## src/rtl/sha3_pkg.sv

```systemverilog
// -----------------------------------------------------------------------------
// sha3_pkg
// Shared SHA-3 definitions used by the input padder, the rate selection and the
// digest transmitter.
//   sha3_mode_t        : digest length selector (224/256/384/512)
//   LANE_W             : Keccak lane / stream word width in bits
//   MAX_DIGEST_W       : widest digest in bits (eight lanes)
//   digest_last_idx    : index of the final lane of a digest of the given mode
//   digest_last_bytes  : valid bytes in that final lane (0 means all 8)
//   lane_select        : extracts one big-endian lane of a digest and blanks
//                        the bytes past the digest length on the final lane
// -----------------------------------------------------------------------------
package sha3_pkg;

  localparam int LANE_W       = 64;
  localparam int MAX_DIGEST_W = 512;

  typedef enum logic [1:0] {
    SHA3_224 = 2'd0,
    SHA3_256 = 2'd1,
    SHA3_384 = 2'd2,
    SHA3_512 = 2'd3
  } sha3_mode_t;

  function automatic logic [2:0] digest_last_idx(input sha3_mode_t mode);
    logic [2:0] idx_s;
    case (mode)
      SHA3_224: idx_s = 3'd3;
      SHA3_256: idx_s = 3'd3;
      SHA3_384: idx_s = 3'd5;
      SHA3_512: idx_s = 3'd7;
      default:  idx_s = 3'd7;
    endcase
    return idx_s;
  endfunction

  // Only SHA3-224 (28 bytes) ends part-way through a lane.
  function automatic logic [2:0] digest_last_bytes(input sha3_mode_t mode);
    logic [2:0] bytes_s;
    case (mode)
      SHA3_224: bytes_s = 3'd4;
      SHA3_256: bytes_s = 3'd0;
      SHA3_384: bytes_s = 3'd0;
      SHA3_512: bytes_s = 3'd0;
      default:  bytes_s = 3'd0;
    endcase
    return bytes_s;
  endfunction

  // Lane 0 sits in the top 64 bits, so lane idx starts at bit 64*(7-idx).
  function automatic logic [LANE_W-1:0] lane_select(
    input logic [MAX_DIGEST_W-1:0] digest,
    input logic [2:0]              idx,
    input logic                    is_last,
    input logic [2:0]              last_bytes
  );
    logic [8:0]        base_s;
    logic [LANE_W-1:0] word_s;
    logic              keep_s;
    base_s = {3'd7 - idx, 6'd0};
    word_s = digest[base_s +: LANE_W];
    for (int b = 0; b < 8; b++) begin
      keep_s = !(is_last && (last_bytes != 3'd0) && (b >= int'(last_bytes)));
      word_s[LANE_W-1-8*b -: 8] = keep_s ? word_s[LANE_W-1-8*b -: 8] : 8'd0;
    end
    return word_s;
  endfunction

endpackage

```

## src/rtl/sha3_digest_tx.sv

```systemverilog
// -----------------------------------------------------------------------------
// sha3_digest_tx
// Takes one finished Keccak digest from the permutation core and streams it out
// as 64-bit AXI-Stream words, first digest byte in TDATA[63:56].
//   ACLK, ARESET   : clock, asynchronous active-high reset
//   digest_valid   : digest_data / mode are valid
//   digest_ready   : a digest can be accepted this cycle
//   digest_data    : digest, byte 0 in [511:504]
//   mode           : 0=SHA3-224 1=SHA3-256 2=SHA3-384 3=SHA3-512
//   TDATA/TVALID/TREADY/TLAST : AXI-Stream master
//   byte_num       : valid bytes of the TLAST word (0 = all 8), 0 otherwise
// -----------------------------------------------------------------------------
module sha3_digest_tx #(
  parameter int DATA_W       = 64,
  parameter int MAX_DIGEST_W = 512
) (
  input  logic                    ACLK,
  input  logic                    ARESET,
  input  logic                    digest_valid,
  output logic                    digest_ready,
  input  logic [MAX_DIGEST_W-1:0] digest_data,
  input  logic [1:0]              mode,
  output logic [DATA_W-1:0]       TDATA,
  output logic                    TVALID,
  input  logic                    TREADY,
  output logic                    TLAST,
  output logic [2:0]              byte_num
);

  import sha3_pkg::sha3_mode_t;
  import sha3_pkg::digest_last_idx;
  import sha3_pkg::digest_last_bytes;
  import sha3_pkg::lane_select;

  typedef enum logic {
    ST_IDLE = 1'b0,
    ST_SEND = 1'b1
  } tx_state_t;

  tx_state_t                state_r;
  logic [2:0]               idx_r;
  logic [2:0]               last_idx_r;
  logic [2:0]               last_bytes_r;
  logic [MAX_DIGEST_W-1:0]  digest_r;
  logic [DATA_W-1:0]        tdata_r;
  logic                     tvalid_r;
  logic                     tlast_r;
  logic [2:0]               byte_num_r;

  logic                     beat_s;
  logic                     last_beat_s;
  logic                     ready_s;
  logic                     accept_s;
  sha3_mode_t               mode_s;
  logic [2:0]               new_last_idx_s;
  logic [2:0]               new_last_bytes_s;
  logic                     new_first_last_s;
  logic [DATA_W-1:0]        first_word_s;
  logic [2:0]               next_idx_s;
  logic                     next_last_s;
  logic [DATA_W-1:0]        next_word_s;

  // Handshake decode plus the word that will be presented after this edge.
  always_comb begin
    beat_s           = tvalid_r & TREADY;
    last_beat_s      = beat_s & tlast_r;
    // Ready on the final handshake lets a new digest follow with no gap.
    ready_s          = (state_r == ST_IDLE) | last_beat_s;
    accept_s         = digest_valid & ready_s;
    mode_s           = sha3_mode_t'(mode);
    new_last_idx_s   = digest_last_idx(mode_s);
    new_last_bytes_s = digest_last_bytes(mode_s);
    new_first_last_s = (new_last_idx_s == 3'd0);
    // The first word comes straight from the input so it is valid one cycle
    // after acceptance.
    first_word_s     = lane_select(digest_data, 3'd0, new_first_last_s, new_last_bytes_s);
    next_idx_s       = idx_r + 3'd1;
    next_last_s      = (next_idx_s == last_idx_r);
    next_word_s      = lane_select(digest_r, next_idx_s, next_last_s, last_bytes_r);
  end

  // Transmit FSM, lane counter and registered stream outputs.
  always_ff @(posedge ACLK or posedge ARESET) begin
    if (ARESET) begin
      state_r      <= ST_IDLE;
      idx_r        <= 3'd0;
      last_idx_r   <= 3'd0;
      last_bytes_r <= 3'd0;
      digest_r     <= '0;
      tdata_r      <= '0;
      tvalid_r     <= 1'b0;
      tlast_r      <= 1'b0;
      byte_num_r   <= 3'd0;
    end else if (accept_s) begin
      state_r      <= ST_SEND;
      idx_r        <= 3'd0;
      last_idx_r   <= new_last_idx_s;
      last_bytes_r <= new_last_bytes_s;
      digest_r     <= digest_data;
      tdata_r      <= first_word_s;
      tvalid_r     <= 1'b1;
      tlast_r      <= new_first_last_s;
      byte_num_r   <= new_first_last_s ? new_last_bytes_s : 3'd0;
    end else if (last_beat_s) begin
      state_r      <= ST_IDLE;
      idx_r        <= 3'd0;
      tdata_r      <= '0;
      tvalid_r     <= 1'b0;
      tlast_r      <= 1'b0;
      byte_num_r   <= 3'd0;
    end else if (beat_s) begin
      idx_r        <= next_idx_s;
      tdata_r      <= next_word_s;
      tlast_r      <= next_last_s;
      byte_num_r   <= next_last_s ? last_bytes_r : 3'd0;
    end else begin
      // Stalled or idle: every output register holds its value.
      state_r      <= state_r;
    end
  end

  assign digest_ready = ready_s;
  assign TDATA        = tdata_r;
  assign TVALID       = tvalid_r;
  assign TLAST        = tlast_r;
  assign byte_num     = byte_num_r;

endmodule

```

## config.mk

```make
export PLATFORM = asap7
export DESIGN_NAME = sha3_digest_tx
export DESIGN_NICKNAME = d
export VERILOG_FILES = /design/src/rtl/sha3_pkg.sv /design/src/rtl/sha3_digest_tx.sv
export SDC_FILE = /design/constraint.sdc
export NUM_CORES = 2
export LEC_CHECK = 0
export BUFFER_PORTS_ARGS = -buffer_cell BUFx2_ASAP7_75t_R
export CELL_PAD_IN_SITES_DETAIL_PLACEMENT = 0
export CELL_PAD_IN_SITES_GLOBAL_PLACEMENT = 2
export CORE_AREA = 2 2 39.6 39.8
export CORNER = BC
export DETAILED_ROUTE_END_ITERATION = 8
export DIE_AREA = 0 0 41.6 41.8
export MAX_ROUTING_LAYER = M5
export PLACE_DENSITY_LB_ADDON = 0.12
export SETUP_SLACK_MARGIN = 15.0
export SLEW_MARGIN = 20
export SYNTH_ARGS = -nofsm -noshare
export SYNTH_HDL_FRONTEND = slang
export SYNTH_SLANG_ARGS = --single-unit
```

## constraint.sdc

```tcl
# times in ps, capacitances in fF
create_clock -name ACLK -period 1180 [get_ports ACLK]
set_clock_uncertainty 5 [all_clocks]
set_input_delay 177 -clock ACLK [delete_from_list [all_inputs] [get_ports ACLK]]
set_output_delay 177 -clock ACLK [all_outputs]
set_load 1 [all_outputs]
```

* Yosys cells after proc, flatten, opt, wreduce, memory -nomap -nowiden
Index checks and enable logic that the tools add are counted.
** Cells by class
- $add $sub $neg :: 2
- $lt $le $gt $ge :: 14
- Equality and inequality tests :: 4
- Shift operators :: 1
- Muxes and demuxes :: 34
- Bitwise operators :: 5
- Reductions and logical operators :: 24
** Operator list (count)
- $shiftx 512x10->64 :: 1
- $mux 64 :: 3
- $mux 8 :: 16
- $mux 3 :: 8
- $ge 3x3->1 const A :: 6
- $logic_and 1x1->1 :: 16
- $ge 1x3->1 const A :: 4
- $ge 2x3->1 const A :: 4
- $pmux 3 s3 :: 1
- $reduce_bool 3->1 :: 3
- $pmux 3 s2 :: 1
- $mux 1 :: 5
- $eq 2x2->1 const B :: 2
- $add 3x1->3 const B :: 1
- $and 1x1->1 :: 3
- $eq 3x3->1 :: 1
- $logic_not 3->1 :: 1
- $reduce_or 3->1 :: 1
- $sub 3x3->3 const A :: 1
- $eq 2x1->1 const B :: 1
- $logic_not 2->1 :: 1
- $reduce_bool 2->1 :: 1
- $reduce_or 2->1 :: 1
- $not 1->1 :: 1
- $or 1x1->1 :: 1
** Storage, ports and cells
- Register bits :: 590
- Input bits :: 518
- Output and inout port bits :: 70
- Logic and storage cells :: 92

* Depth between registers and ports, before layout
- Depth after elaboration :: 8
- Depth in mapped cells :: 8
- Depth with buffers taken out :: 6

* Least setup slack after synthesis
OpenSTA, ideal clock, no wires.
- Path kind :: input port to output port
- From :: in TREADY
- To :: out digest_ready
- Arrival :: 235.3 ps
- Required time :: 998.0 ps
- Setup slack :: 762.7 ps
- Stages :: 3
- Path buffers :: 2
- Cell sequence :: AO21x1 BUFx2 BUFx2
** Between the ends
- Longest elaborated chain between the ends :: 3
** RTL lines
- start: declaration :: line sha3_digest_tx.sv:25 : input logic TREADY,
- $and 1x1->1 :: line sha3_digest_tx.sv:65 : beat_s = tvalid_r & TREADY;
- $and 1x1->1 :: line sha3_digest_tx.sv:66 : last_beat_s = beat_s & tlast_r;
- $or 1x1->1 :: line sha3_digest_tx.sv:68 : ready_s = (state_r == ST_IDLE) | last_beat_s;
- end: declaration :: line sha3_digest_tx.sv:20 : output logic digest_ready,
No other way between the ends.

* Worst setup path after layout
- From :: in TREADY
- To :: reg digest_r[75]
** Between the ends
- Longest elaborated chain between the ends :: 4
** RTL lines
- $and 1x1->1 :: line sha3_digest_tx.sv:65
- $and 1x1->1 :: line sha3_digest_tx.sv:66
- $or 1x1->1 :: line sha3_digest_tx.sv:68
- $and 1x1->1 :: line sha3_digest_tx.sv:69 : accept_s = digest_valid & ready_s;
- end signal: assignment :: line sha3_digest_tx.sv:99 : digest_r <= digest_data;
- end: declaration :: line sha3_digest_tx.sv:44 : logic [MAX_DIGEST_W-1:0] digest_r;
No other way between the ends.
A chain may end at the register's enable or synchronous reset.

==> results.tsv <==
stage	metric	value	unit
final_layout	fin_nets	4157	
floorplan	core_area	0.00141	sq mm
sta	drv_slew	0	
sta	worst_pin_slew	276	ps
final_layout	n_antenna_cell	0	
critical_path	required	1232	ps
global_route	gr-usage-all-layers	12.0	%
global_route	grt_pass1_wl	19.3	mm
power	p_per_area	8360	mW/mm^2
floorplan	die_y	41.8	microns
floorplan	die_area	0.00174	sq mm
place	dpl_cell_area	486	sq um
clock_tree	cts_made_buffers	36	
job	drv_cap	0	
clock_tree	tritoncts	done	
place	io_buffers	585	
detailed_routing	drtIter0Drc	765	
global_route	grt_max_degree	133	
place	finalWeightedCongestion	0.612	
sta	tns	0	ps
synthesis	yosysWarningCount	1	
clock_tree	clockBufferDepth	3	
clock_tree	clock-sinks	586	
clock_tree	clk_latency	75	ps
synthesis	seq_area_frac_synth	52.9	%
detailed_routing	dr.pass1.iters	4	
power	power	0.00421	W
clock_tree	post-cts-setup-buffers	0	
detailed_routing	postRouteAntennaNets	0	
global_route	grt_pass1_vias	27600	
detailed_routing	vias	30500	
floorplan	fp-row-count	139	
synthesis	syn_inst	2606	
synthesis	avgSynthCellArea	0.161	sq um
status	outcome	complete, no violations	
sta	fin_ws	647	ps
sta	max_freq	1.88	GHz
final_layout	drive_gt1_share	40.4	%
critical_path	critPathCaptureType	flop	
sta	timing.final.hold_violations	0	
clock_tree	cts_max_level	2	
final_layout	layout_commonest_cell	BUFx2	
sta	finalCriticalPeriod	533	ps
detailed_routing	vias_per_cell	7.59	
synthesis	ys_types	30	
detailed_routing	routed_wl	13.9	mm
critical_path	worstPathMaxFanout	103	
detailed_routing	wl_per_cell	3.46	microns
power	p_leak	245	nW
final_layout	final_cell_mix	591 x BUFx2, 586 x DFFASRHQNx1, 586 x TIEHIx1	
final_layout	finalInstanceArea	503	sq um
final_layout	fin_util	35.7	%
synthesis	syn-cell-area	420	sq um
sta	rsz0062_at_grt	no	
place	place_ws	601	ps
final_layout	area_growth	19.8	%
floorplan	die_w	41.6	microns
floorplan	io_pins	588	
synthesis	synth_seq_cells	586	
clock_tree	cts-root-buf	BUFx8	
global_route	grt.overflow.total	0	
clock_tree	hold_buffers	0	
power	ir_drop	0.00219	V
floorplan	initial_core_util	29.8	%
place	hpwl	9.57	mm
critical_path	start_kind	input port	
detailed_routing	drcViolationCount	0	
sta	fin_crit_sh	45.2	%
clock_tree	cts-resized-gates	0	
sta	setup_viol	0	
hold_path	hold_class	flop to flop	
sta	slew_headroom	13.6	%
critical_path	crit_arrival	585	ps
critical_path	setup.worst_path.class	input port to flop	
clock_tree	cts.clk_slew.worst_paths	13	ps
[final cells by class]
type | instances | area, sq um
Fill cell | 6830 | 905
Sequential cell | 586 | 222
Multi-Input combinational cell | 1711 | 178
Timing Repair Buffer | 627 | 49.0
Tie cell | 588 | 25.7
Clock buffer | 51 | 13.2
Tap cell | 348 | 10.1
Inverter | 89 | 4.01
Clock inverter | 11 | 1.12
[per-layer routing]
| metal | global-route usage, % | vias to the layer above | share of wire, % | wire length, microns |
|---|---|---|---|---|
| M1 | - | 10600 | - | - |
| M2 | 20.6 | 17800 | 38 | 5250 |
| M3 | 17.4 | 1727 | 45 | 6300 |
| M4 | 4.66 | 364 | 12 | 1640 |
| M5 | 2.71 | 0 | 5.0 | 688 |
| M6 | - | 0 | 0 | 0 |
| M7 | - | - | 0 | 0 |
[where the power goes]
part | switching (W) | internal, W | leakage (nW) | total [W]
clock | 0.000284 | 0.000315 | 13.6 | 0.000599
combinational | 0.000912 | 0.00112 | 159 | 0.00203
sequential | 0.000270 | 0.00131 | 72.5 | 0.00158
[registers in the layout, indices dropped and copies added (netlist names)]
register	cells
state_r	1
last_idx_r	3
byte_num	1
TDATA	64
last_bytes_r	1
TLAST	1
digest_r	512
idx_r	3
[critical path, cell delays in order]
cell	delay (ps)
BUFx2	12
AO21x1	57
NAND2x2	67
BUFx6f	46
BUFx6f	57
BUFx16f	34
NAND2x1	22
OA21x2	18
[final timing paths]
| check | cells after the start | startpoint | end | slack, ps |
|---|---|---|---|---|
| max | 8 | TREADY | digest_r[75] | 647 |
| max in group asynchronous | 4 | ARESET | TDATA[55] | 849 |
| min reg2reg | 1 | byte_num[2] | byte_num[2] | 35 |
| max reg2reg | 8 | TLAST | digest_r[75] | 687 |
| min | 1 | byte_num[2] | byte_num[2] | 35 |
| min in group asynchronous | 2 | ARESET | digest_r[279] | 108 |
[cells in the mapped netlist (all sizes together)]
master | n | area [sq um]
OA211 | 14 | 1.63
TIELO | 1 | 0.0437
OA31 | 32 | 7.00
OA21 | 579 | 59.1
NOR2 | 1 | 0.0875
OR4 | 1 | 0.102
XNOR2 | 3 | 0.481
AND4 | 2 | 0.204
AOI22 | 1 | 0.146
OA222 | 26 | 4.55
XOR2 | 1 | 0.160
DFFASRHQN | 586 | 222
AND3 | 32 | 2.80
AOI21 | 1 | 0.117
TIEHI | 1 | 0.0437
OAI21 | 2 | 0.233
AO222 | 32 | 5.60
OAI22 | 65 | 9.48
AOI211 | 32 | 5.60
OR3 | 42 | 3.67
OR2 | 65 | 5.69
NAND2 | 576 | 50.5
AO21 | 75 | 6.56
AND2 | 32 | 2.80
AO32 | 97 | 11.3
INV | 89 | 3.92
BUF | 218 | 16.0
[logic make-up (layout without fill, tap and decap cells)]
logic type / count (synthesis) / count (layout) / share of synthesized area (%)
flops: 586 / 586 / 52.9
compound gates: 956 / 956 / 26.5
xor+xnor: 4 / 4 / 0.153
buf+inv: 307 / 778 / 4.75
other cells: 2 / 588 / 0.0208
simple gates: 751 / 751 / 15.7
[through the flow]
stage	cells	hold WS (ps)
after CTS	4001	35.2
final	4011	35.0
after floorplan	3192	32.4
after detailed placement	3939	35.0
after global routing	4011	36.2
after global placement	3938	34.5
Power figures use the tool's default switching activity.
